--- src/rtl/aes_fifo_pkg.sv ---
// aes_fifo_pkg: word/block widths and types shared by the AES input and output FIFOs
package aes_fifo_pkg;
  localparam int WORD_W = 32;
  localparam int BLOCK_W = 128;
  localparam int WORDS_PER_BLOCK = 4;
  typedef logic [WORD_W-1:0] word_t;
  typedef logic [BLOCK_W-1:0] block_t;
endpackage

--- src/rtl/fifo_in_block_store.sv ---
// block_store: circular buffer of complete 128-bit blocks with push/pop/clear and head output
module block_store
  import aes_fifo_pkg::*;
#(
  parameter int N = 2,
  localparam int CW = $clog2(N + 1),
  localparam int PW = N > 1 ? $clog2(N) : 1
) (
  input  logic          clk,
  input  logic          rst,
  input  logic          i_clear,
  input  logic          i_push,
  input  logic          i_pop,
  input  block_t        i_din,
  output block_t        o_head,
  output logic [CW-1:0] o_count
);
  block_t        r_mem [N];
  logic [PW-1:0] r_wp, r_rp;
  logic [CW-1:0] r_cnt;
  logic          w_push, w_pop;
  function automatic logic [PW-1:0] nxt(input logic [PW-1:0] p);
    return p == PW'(N - 1) ? '0 : p + 1'b1;
  endfunction
  // guard here too so the buffer never corrupts itself even if a caller misbehaves
  assign w_push  = i_push && r_cnt != CW'(N);
  assign w_pop   = i_pop && r_cnt != '0;
  assign o_head  = r_mem[r_rp];
  assign o_count = r_cnt;
  always_ff @(posedge clk)
    if (rst || i_clear) begin
      for (int i = 0; i < N; i++) r_mem[i] <= '0;
      r_wp  <= '0;
      r_rp  <= '0;
      r_cnt <= '0;
    end else begin
      if (w_push) begin
        r_mem[r_wp] <= i_din;
        r_wp        <= nxt(r_wp);
      end
      if (w_pop) r_rp <= nxt(r_rp);
      r_cnt <= r_cnt + CW'(w_push) - CW'(w_pop);
    end
endmodule

--- src/rtl/fifo_in.sv ---
// fifo_in: assembles APB 32-bit writes (MS word first) into 128-bit blocks for the AES core.
// Define FIFO_IN_ERR_EN to add the sticky overflow_err output.
module fifo_in
  import aes_fifo_pkg::*;
#(
  parameter int NUM_BLOCKS = 2
) (
  input  logic       clk,
  input  logic       rst,
  input  logic       write_en,
  input  word_t      data_in,
  input  logic       clear,
  input  logic       block_ready,
  output block_t     block_out,
  output logic       block_valid,
  output logic [1:0] word_count,
  output logic       fifo_empty,
  output logic       fifo_full
`ifdef FIFO_IN_ERR_EN
  ,
  output logic       overflow_err
`endif
);
  localparam int CW = $clog2(NUM_BLOCKS + 1);
  logic [95:0]   r_asm;
  logic [1:0]    r_wc;
  logic [CW-1:0] w_count;
  logic          w_accept, w_push;
  logic [6:0]    w_lo;
  assign block_valid = w_count != '0;
  assign fifo_full   = w_count == CW'(NUM_BLOCKS);
  assign fifo_empty  = !block_valid && r_wc == 2'd0;
  assign word_count  = r_wc;
  // full is judged on registered state, so a 4th word racing a pop is still dropped
  assign w_accept    = write_en && !fifo_full;
  assign w_push      = w_accept && r_wc == 2'd3;
  assign w_lo        = {2'd2 - r_wc, 5'd0};
  always_ff @(posedge clk)
    if (rst || clear) begin
      r_asm <= '0;
      r_wc  <= '0;
    end else if (w_accept) begin
      if (r_wc != 2'd3) r_asm[w_lo +: WORD_W] <= data_in;
      r_wc <= r_wc + 2'd1;
    end
  block_store #(.N(NUM_BLOCKS)) u_store (
    .clk     (clk),
    .rst     (rst),
    .i_clear (clear),
    .i_push  (w_push),
    .i_pop   (block_ready),
    .i_din   ({r_asm, data_in}),
    .o_head  (block_out),
    .o_count (w_count)
  );
`ifdef FIFO_IN_ERR_EN
  always_ff @(posedge clk)
    if (rst || clear) overflow_err <= 1'b0;
    else if (write_en && fifo_full) overflow_err <= 1'b1;
`endif
endmodule

--- config.mk ---
export PLATFORM = asap7
export DESIGN_NAME = fifo_in
export DESIGN_NICKNAME = d
export VERILOG_FILES = /design/src/rtl/aes_fifo_pkg.sv /design/src/rtl/fifo_in_block_store.sv /design/src/rtl/fifo_in.sv
export SDC_FILE = /design/constraint.sdc
export NUM_CORES = 1
export LEC_CHECK = 0
export BUFFER_PORTS_ARGS = -buffer_cell BUFx2_ASAP7_75t_R
export CORE_AREA = 1 1 25 18
export CORNER = BC
export CTS_BUF_LIST = BUFx16f_ASAP7_75t_R
export DETAILED_ROUTE_END_ITERATION = 16
export DIE_AREA = 0 0 26 19
export PLACE_DENSITY_LB_ADDON = 0.3
export REMOVE_ABC_BUFFERS = 1
export SLEW_MARGIN = 20
export SYNTH_ARGS = -nofsm -noshare
export SYNTH_HDL_FRONTEND = slang
export SYNTH_SLANG_ARGS = --single-unit
--- constraint.sdc ---
# times in ps, capacitances in fF
create_clock -name clk -period 240 [get_ports clk]
set_input_delay 24 -clock clk [delete_from_list [all_inputs] [get_ports clk]]
set_output_delay 24 -clock clk [all_outputs]
set_load 0.5 [all_outputs]
==> flow_metrics.env, run 1 <==
export IMPL_synth_seq_cells=359
export IMPL_max_freq_mhz=4130
export IMPL_cp_max_fo=65
export IMPL_holdWs_ps=-0.890
export IMPL_dieHeight_um=19
export IMPL_cts_buffers_inserted=18
export IMPL_antenna_cells=0
export IMPL_routed_via_density=7.98
export IMPL_wl_m4_um=547
export IMPL_min_path_cells=3
export IMPL_fin_skew_ps=5.84
export IMPL_cts_tree="done"
export IMPL_r2r_end="u_store.r_mem[1][118]$_SDFFCE_PN0P_"
export IMPL_path_class="register to register"
export IMPL_die_area_um2=494
export IMPL_endpoint_kind="register"
export IMPL_hold_path_class="input port to register"
export IMPL_finalNonFillerCells=2170
export IMPL_setup_violations=8
export IMPL_ys_seq_area_frac=0.439
export IMPL_gp_congestion=0.531
export IMPL_syn_area_um2=239
export IMPL_pin_count=170
export IMPL_wl_per_cell_um=2.27
export IMPL_vdd_drop_max_uv=8120
export IMPL_ff2ff_setup_slack_ps=-2
export IMPL_cp_required_ps=294
export IMPL_slew_headroom=0.498
export IMPL_areaGrowthSynthToFinish_pct=8.20
export IMPL_p_per_area_nw_per_um2=15300
export IMPL_drive_above_1_share=0.399
export IMPL_die_w_um=26
export IMPL_drt_iter0_drc=508
export IMPL_cts_max_path_buffers=3
export IMPL_ant_nets=0
export IMPL_hold_path_end="u_store.r_mem[1][29]$_SDFFCE_PN0P_"
export IMPL_htree_num_levels=1
export IMPL_drv_cap=0
export IMPL_grt_max_degree=104
export IMPL_place_inst=2085
export IMPL_yosysUniqueCellTypes=24
export IMPL_numClockSinks=359
export IMPL_vias=17317
export IMPL_slew_viol_final=0
export IMPL_portBuffers=169
export IMPL_r2r_start="u_store.o_count[0]$_SDFF_PP0_"
export IMPL_synth_top_area_frac=0.439
export IMPL_grt_remaining_overflow=0
export IMPL_synthCells=1933
export IMPL_layout_setup_ws_ps=-1.86
export IMPL_yosys_top_cells_area="DFFHQNx1 44%, OA211x2 16%, AO21x1 12%"
export IMPL_start_util=0.596
export IMPL_drtPass1Iterations=4
export IMPL_insertion_delay_ps=58
export IMPL_power_total_uw=3960
export IMPL_core_area_um2=400
export IMPL_placementRows=62
export IMPL_finalCritPeriodShare=1.01
export IMPL_grt_pass1_vias=15191
export IMPL_routed_wl_mm=4.93
export IMPL_worst_pin_slew_ps=161
export IMPL_root_buffer="BUFx16f"
export IMPL_nets=2074
export IMPL_routed_wl_m3_mm=2.34
export IMPL_finalHoldViolCount=3
export IMPL_p_leak_uw=0.197
export IMPL_violations="negative hold slack, negative setup slack"
export IMPL_synth_area_per_cell_um2=0.123
export IMPL_grt_pass1_wl_mm=7.60
export IMPL_yosys_area_top_type="DFFHQNx1"
export IMPL_dp_hpwl_mm=2.86
export IMPL_drc=0
export IMPL_status="finished, violations left"
export IMPL_min_from="data_in[29]"
export IMPL_startpoint_type="register"
export IMPL_min_period_ps=242
export IMPL_clk_transition_reported_paths_ps=21
export IMPL_wl_m2_mm=1.93
export IMPL_grt_total_usage=0.114
export IMPL_reg2regPathDepth=5
export IMPL_cp_arrival_ps=296
export IMPL_rsz0062_at_grt="true"
export IMPL_ys_warn_count=1
==> power by group <==
group / switching [uW] / internal [uW] / total, uW
registers: 8.31 / 2270 / 2280
clock network: 767 / 735 / 1500
logic: 118 / 66.8 / 185
total: 893 / 3070 / 3960
==> layout make-up <==
| class | instances | area (um2) |
|---|---|---|
| repair buffers | 270 | 23.6 |
| clock inverters | 10 | 0.496 |
| multi-input cells | 1030 | 104 |
| inverters | 358 | 15.7 |
| clock buffers | 19 | 6.09 |
| flip-flops and latches | 359 | 105 |
| fillers | 2105 | 142 |
| well taps | 124 | 3.62 |
==> timing repair <==
action                                  CTS  global route
pin swaps                                 0             3
gates resized for setup                   4            39
endpoints found under the hold margin   164            16
setup buffers                             0             2
cloned                                    0             3
hold buffers                             41            10
endpoints found under the setup margin   59           117
==> cells in the mapped netlist <==
cell,n
OA21x2,134
OR3x1,2
BUFx6f,23
AO21x1,319
BUFx4f,3
OAI21x1,2
NAND2x1,164
INVx2,3
INVx1,355
OA211x2,319
AOI211x1,1
NOR2x1,5
BUFx3,22
OR2x2,1
AND3x1,4
DFFHQNx1,359
AND5x1,1
NAND2x2,1
AO211x2,2
AND2x2,37
BUFx2,138
AO22x1,1
AND4x1,34
AOI21x1,3
==> cell usage in the layout (no fill, tap or decap) <==
master / instances
BUFx10: 2
OR3x2: 1
BUFx16f: 21
BUFx6f: 19
NOR2x1: 3
OR2x2: 1
AO211x2: 2
AOI211x1: 1
BUFx12f: 3
BUFx2: 215
OA211x2: 319
BUFx3: 26
BUFx24: 2
NOR2x2: 2
OA21x2: 134
NAND2x2: 23
OR3x1: 1
AND5x1: 1
BUFx8: 1
AND2x2: 37
INVx2: 7
OAI21x1: 2
INVx1: 361
DFFHQNx3: 1
AND3x1: 4
AO22x1: 1
DFFHQNx1: 358
AOI21x1: 3
AO21x1: 319
AND4x1: 34
NAND2x1: 142
==> state kept, by name (all words and copies together), names as in the netlist, named ones only <==
| signal | count |
|---|---|
| word_count | 2 |
| r_asm | 96 |
| u_store.r_mem | 256 |
| u_store.r_rp | 1 |
| u_store.o_count | 2 |
| u_store.r_wp | 1 |
==> worst max-delay path: stages (launching register included) <==
cell and delay [ps]:
DFFHQNx1 57, INVx2 13, OA211x2 41, BUFx6f 25, AO21x1 35, OA211x2 25
==> routing by layer <==
layer	global-route usage	up-vias	share of wire
M7	0	-	0
M6	0	0	0
M5	0.0149	0	0.022
M4	0.0262	147	0.11
M3	0.226	1117	0.47
M2	0.290	9402	0.39
M1	-	6651	-
==> metrics by stage <==
step / cell area [um2] / utilization / TNS, ps / setup WS [ps]
after floorplan: 223 / - / -227645 / -580
after global placement: 245 / 0.612 / 0 / 26.5
after detailed placement: 245 / 0.612 / 0 / 24.4
after CTS: 255 / 0.636 / -3.30 / -0.724
after global routing: 258 / 0.645 / -239 / -9.58
final: 258 / 0.645 / -6.18 / -1.86
==> logic make-up (layout without fill, tap and decap cells) <==
group,Yosys count,count (layout),share of synthesized area
AND/OR/NAND/NOR,249,249,0.0937
buffers and inverters,544,657,0.132
AO/OA/AOI/OAI,781,781,0.336
flip-flops,359,359,0.439
==> worst max-delay path by stage <==
| stage | from | to | slack (ps) | cells after the start |
|---|---|---|---|---|
| finish | u_store.o_count[0]$_SDFF_PP0_ | u_store.r_mem[1][118]$_SDFFCE_PN0P_ | -2 | 5 |
| global route | register | block_out[25] | -10 | 5 |
| CTS | register | block_out[71] | -0.7 | 4 |
| detailed placement | u_store.o_count[1]$_SDFF_PP0_ | u_store.r_mem[1][2]$_SDFFCE_PN0P_ | 24 | 5 |
| global placement | u_store.o_count[1]$_SDFF_PP0_ | u_store.r_mem[1][98]$_SDFFCE_PN0P_ | 26 | 5 |
| floorplan | word_count[0]$_SDFFE_PP0P_ | u_store.r_mem[0][127]$_SDFFCE_PN0P_ | -580 | 4 |
No activity file was read; power rests on OpenSTA's default activity.
==> inputs of run 2 (changes only) <==
Settings changed: RECOVER_POWER from default to 50.
==> run 2 against run 1 <==
  * The run still ends with negative hold slack, negative setup slack unresolved
  * Setup slack got worse by 3.8 ps
  * Worst hold slack improved by 0.16 ps
  * Non-clock buffer count did not move
  * Fmax fell by 1.6%
  * Via count fell by 0.70%
  * Largest power group unchanged
==> flow_metrics.env, run 2 (synthesis results as in run 1) <==
export IMPL_fin_area_um2=258
export IMPL_drt_iter0_drc=486
export IMPL_die_area_um2=494
export IMPL_cp_arrival_ps=300
export IMPL_htree_num_levels=1
export IMPL_p_per_area_nw_per_um2=15400
export IMPL_worst_pin_slew_ps=164
export IMPL_highest_layer="M5"
export IMPL_dpl_cell_area_um2=245
export IMPL_root_buffer="BUFx16f"
export IMPL_endpoint_kind="register"
export IMPL_cts_buffers_inserted=18
export IMPL_placementRows=62
export IMPL_drtPass1Iterations=4
export IMPL_clk_transition_reported_paths_ps=21
export IMPL_grt_total_usage=0.114
export IMPL_min_from="data_in[29]"
export IMPL_largestRegisters="u_store.r_mem: 256 flops, r_asm: 96 flops"
export IMPL_pin_count=170
export IMPL_vdd_drop_max_uv=8130
export IMPL_ff2ff_setup_slack_ps=-6
export IMPL_drc=0
export IMPL_dp_hpwl_mm=2.86
export IMPL_cts_max_path_buffers=3
export IMPL_fin_util=0.644
export IMPL_cts_tree="done"
export IMPL_die_w_um=26
export IMPL_hold_path_end="u_store.r_mem[1][29]$_SDFFCE_PN0P_"
export IMPL_path_class="register to register"
export IMPL_grt_pass1_vias=15191
export IMPL_r2r_end="u_store.r_mem[0][113]$_SDFFCE_PN0P_"
export IMPL_drive_above_1_share=0.397
export IMPL_ant_nets=0
export IMPL_place_inst=2085
export IMPL_grt_remaining_overflow=0
export IMPL_crit_start="u_store.o_count[0]$_SDFF_PP0_"
export IMPL_cp_max_fo=65
export IMPL_finalHoldViolCount=3
export IMPL_slew_viol_final=0
export IMPL_numClockSinks=359
export IMPL_status="finished, violations left"
export IMPL_setup_violations=23
export IMPL_routed_wl_m3_mm=2.35
export IMPL_slowest_delay_ps=55
export IMPL_hold_path_class="input port to register"
export IMPL_holdWs_ps=-0.726
export IMPL_finalNonFillerCells=2170
export IMPL_largest_register_ffs=256
export IMPL_top_register="u_store.r_mem"
export IMPL_grt_max_degree=104
export IMPL_gp_congestion=0.531
export IMPL_routed_via_density=7.92
export IMPL_crit_chain="INVx1 > OA211x2 > BUFx6f > AO21x1 > OA211x2"
export IMPL_crit_path_top_delay_cell="DFFHQNx1"
export IMPL_wl_m4_um=560
export IMPL_drv_cap=0
export IMPL_final_common_cell="INVx1"
export IMPL_layout_setup_ws_ps=-5.71
export IMPL_max_freq_mhz=4070
export IMPL_startpoint_type="register"
export IMPL_areaGrowthSynthToFinish_pct=8.12
export IMPL_start_util=0.596
export IMPL_min_path_cells=3
export IMPL_vias=17195
export IMPL_violations="negative hold slack, negative setup slack"
export IMPL_wl_m2_mm=1.92
export IMPL_core_area_um2=400
export IMPL_insertion_delay_ps=58
export IMPL_routed_wl_mm=4.93
export IMPL_fin_skew_ps=5.75
export IMPL_dieHeight_um=19
export IMPL_reg2regPathDepth=5
export IMPL_rsz0062_at_grt="true"
export IMPL_nets=2074
export IMPL_wl_per_cell_um=2.27
export IMPL_min_period_ps=246
export IMPL_antenna_cells=0
export IMPL_r2r_start="u_store.o_count[0]$_SDFF_PP0_"
export IMPL_final_cell_mix="364 x INVx1, 358 x DFFHQNx1, 319 x OA211x2, 319 x AO21x1, 219 x BUFx2"
export IMPL_cp_required_ps=294
export IMPL_finalCritPeriodShare=1.02
export IMPL_worst_path_most_repeated_cell="OA211x2"
export IMPL_p_leak_uw=0.197
export IMPL_portBuffers=169
export IMPL_slew_headroom=0.489
export IMPL_grt_pass1_wl_mm=7.60
run 2: cell count changes in the layout (fill, tap and decap cells not counted):
cell,delta
BUFx2,+4
BUFx6f,-2
BUFx4,+1
INVx1,+3
INVx2,-3
BUFx3,-3
run 2: worst max path at each step:
stage	to	slack (ps)	depth (start not counted)
after global routing	block_out[25]	-10	5
after CTS	block_out[71]	-0.7	4
after global placement	u_store.r_mem[1][98]$_SDFFCE_PN0P_	26	5
after floorplan	u_store.r_mem[0][127]$_SDFFCE_PN0P_	-580	4
after detailed placement	u_store.r_mem[1][2]$_SDFFCE_PN0P_	24	5
final	u_store.r_mem[0][113]$_SDFFCE_PN0P_	-6	5
run 2: through the flow:
| step | TNS, ps | power, uW | setup WS, ps |
|---|---|---|---|
| detailed placement | 0 | 2520 | 24.4 |
| finish | -68.1 | 3960 | -5.71 |
| global placement | 0 | 2520 | 26.5 |
| floorplan | -227645 | 2460 | -580 |
| global route | -346 | 4030 | -9.58 |
| CTS | -3.30 | 3970 | -0.724 |
run 2: what timing repair did:
action | 4_1_cts | 5_1_grt
endpoints found under the setup margin | 59 | 117
resized for setup | 4 | 39
pin swaps | 0 | 3
endpoints found under the hold margin | 164 | 16
setup buffers | 0 | 2
hold buffers | 41 | 10
gates cloned | 0 | 3
run 2: worst max-delay path, delay by kind of cell (launching register included):
family | cells | cell delay [ps]
AOI/OAI and AO/OA | 3 | 102
DFF | 1 | 55
buffers and inverters | 2 | 43
run 2: per-layer routing:
layer	vias to the layer above	global-route usage
M1	6651	-
M2	9267	0.290
M3	1133	0.226
M4	144	0.0262
M5	0	0.0149
M6	0	0
M7	-	0
run 2: power breakdown:
part           internal (uW)  leakage [uW]  total [uW]  switching, uW
clock                    735       0.00643        1500            767
combinational           67.0         0.131         185            118
sequential              2270        0.0593        2280           8.19
run 2: final cells by class:
class,instances,area [um2]
fill,2108,143
sequential,359,105
multi-input combinational,1030,104
timing repair buffer,270,23.4
inverter,358,15.7
clock buffer,19,6.09
tap,124,3.62
clock inverter,10,0.496
==> inputs of run 3 (changes only) <==
Settings changed: CORE_AREA 1 1 25 18 to 1 1 22.2 20.3, DIE_AREA 0 0 26 19 to 0 0 23.2 21.3.
==> run 3 against run 2 <==
  * Clock-buffer cell count up 2
  * Critical path depth up 1
  * Utilization down 0.053 points
  * Sequential power about the same
  * Fmax up 2.7%
  * Via count up 1.1%
  * Combinational power up 7%
  * Setup slack better by 6.4 ps
  * Non-clock buffer count up 41
  * Highest routed layer unchanged
  * Wire length up 1.4%
  * The run now ends clean
  * Critical path type unchanged
  * Clock skew up 1.3 ps
  * Worst hold slack better by 1.7 ps
==> flow_metrics.env, run 3 (synthesis results as in run 1) <==
export IMPL_top_register="u_store.r_mem"
export IMPL_min_from="data_in[12]"
export IMPL_drive_above_1_share=0.403
export IMPL_vias=17381
export IMPL_p_sw_uw=957
export IMPL_grtUsagem3=0.241
export IMPL_grt_total_usage=0.118
export IMPL_grt_remaining_overflow=0
export IMPL_cts_max_path_buffers=3
export IMPL_areaGrowthSynthToFinish_pct=9.47
export IMPL_use_m2=0.295
export IMPL_wl_per_cell_um=2.24
export IMPL_setup_violations=0
export IMPL_placementRows=71
export IMPL_htree_num_levels=1
export IMPL_swShare=0.232
export IMPL_numClockSinks=359
export IMPL_p_per_area_nw_per_um2=15800
export IMPL_status="completed"
export IMPL_root_buffer="BUFx16f"
export IMPL_tns_ps=0
export IMPL_max_freq_mhz=4180
export IMPL_cts_tree="done"
export IMPL_nets=2116
export IMPL_start_util=0.588
export IMPL_fin_util=0.644
export IMPL_cp_required_ps=293
export IMPL_p_leak_uw=0.198
export IMPL_rsz0062_at_grt="true"
export IMPL_path_class="register to register"
export IMPL_power_frac_clock=0.401
export IMPL_endpoint_kind="register"
export IMPL_largestRegisters="u_store.r_mem: 256 flops, r_asm: 96 flops"
export IMPL_pre_cts_ws_ps=21.9
export IMPL_slew_headroom=0.470
export IMPL_routed_wl_mm=5.00
export IMPL_gp_congestion=0.539
export IMPL_top_usage_layer="M2"
export IMPL_ant_nets=0
export IMPL_final_cell_mix="357 x INVx1, 357 x DFFHQNx1, 319 x OA211x2, 319 x AO21x1, 257 x BUFx2"
export IMPL_layout_setup_ws_ps=0.674
export IMPL_fin_skew_ps=7.02
export IMPL_drtPass1Iterations=4
export IMPL_cp_max_fo=76
export IMPL_cts_buffers_inserted=19
export IMPL_crit_start="word_count[0]$_SDFFE_PP0P_"
export IMPL_worst_pin_slew_ps=169
export IMPL_routed_via_density=7.78
export IMPL_startpoint_type="register"
export IMPL_dieHeight_um=21.3
export IMPL_pwr_share_comb=0.048
export IMPL_p_seq_frac=0.551
export IMPL_drv_cap=0
export IMPL_min_period_ps=239
export IMPL_antenna_cells=0
export IMPL_grt_max_degree=133
export IMPL_slew_viol_final=0
export IMPL_finalHoldViolCount=0
export IMPL_largest_register_ffs=256
export IMPL_grt_pass1_wl_mm=7.87
export IMPL_insertion_delay_ps=58
export IMPL_die_area_um2=494
export IMPL_drc=0
export IMPL_pin_count=170
export IMPL_portBuffers=169
export IMPL_drt_iter0_drc=640
export IMPL_finalCritPeriodShare=0.997
export IMPL_hold_path_class="input port to register"
export IMPL_grt_pass1_vias=15714
export IMPL_die_w_um=23.2
export IMPL_clk_transition_reported_paths_ps=22
export IMPL_vdd_drop_max_uv=9310
export IMPL_dp_hpwl_mm=3.00
export IMPL_p_int_uw=3170
export IMPL_fillers=2152
export IMPL_m4_usage=0.0235
export IMPL_r2r_start="word_count[0]$_SDFFE_PP0P_"
export IMPL_core_area_um2=406
export IMPL_cp_arrival_ps=292
==> run 3: changes by cell type in the layout (fill, tap and decap cells not counted), sizes merged <==
cell / before / now
BUF: 289 / 332
INV: 368 / 371
==> run 3: power groups by stage <==
| stage | Clock [uW] | Sequential (uW) | Combinational (uW) |
|---|---|---|---|
| floorplan | 0 | 2360 | 105 |
| global placement | 0 | 2360 | 171 |
| detailed placement | 0 | 2360 | 172 |
| CTS | 1660 | 2280 | 199 |
| global route | 1720 | 2270 | 207 |
| finish | 1650 | 2280 | 198 |
==> run 3: stage by stage <==
stage / hold slack (ps) / area [um2] / instances / total power (uW)
6_report: 0.983 / 261 / 2234 / 4130
5_1_grt: 0.614 / 261 / 2234 / 4200
4_1_cts: 0.0980 / 261 / 2228 / 4140
3_5_place_dp: 41.8 / 247 / 2117 / 2530
3_3_place_gp: 42.0 / 247 / 2117 / 2530
2_1_floorplan: 32.4 / 223 / 1747 / 2460
==> run 3: layer usage <==
| layer | wire (um) | up-vias |
|---|---|---|
| M4 | 550 | 134 |
| M7 | 0 | - |
| M6 | 0 | 0 |
| M2 | 1900 | 9399 |
| M3 | 2450 | 1109 |
| M1 | - | 6739 |
| M5 | 106 | 0 |
==> run 3: worst max-delay path: stages, from the launching register on <==
cell and delay, ps:
DFFHQNx2 48, INVx2 8, OA211x2 31, BUFx2 24
BUFx6f 22, AO21x1 35, OA211x2 25
==> run 3: final cells by class <==
type                    instances  area [um2]  area share
well taps                     142        4.14      0.0159
repair buffers                311        26.2       0.100
multi-input cells            1030         103       0.393
inverters                     358        15.7      0.0601
flip-flops and latches        359         105       0.401
clock inverters                13        1.02     0.00391
clock buffers                  21        6.74      0.0258
==> run 3: final timing paths <==
path                            slack [ps]  cells past startpoint                                  end
worst min-delay path                     1                      3               r_asm[76]$_SDFFE_PP0P_
worst min register to register          43                      1  u_store.r_mem[0][127]$_SDFFCE_PN0P_
worst max-delay path                   0.7                      6  u_store.r_mem[1][102]$_SDFFCE_PN0P_
worst max register to register         0.7                      6  u_store.r_mem[1][102]$_SDFFCE_PN0P_
==> run 3: what timing repair did <==
action	4_1_cts	5_1_grt
setup buffers	4	2
endpoints found under the setup margin	124	154
cloned	0	1
pin swaps	0	18
resized for setup	0	8
hold buffers	73	3
endpoints found under the hold margin	165	4
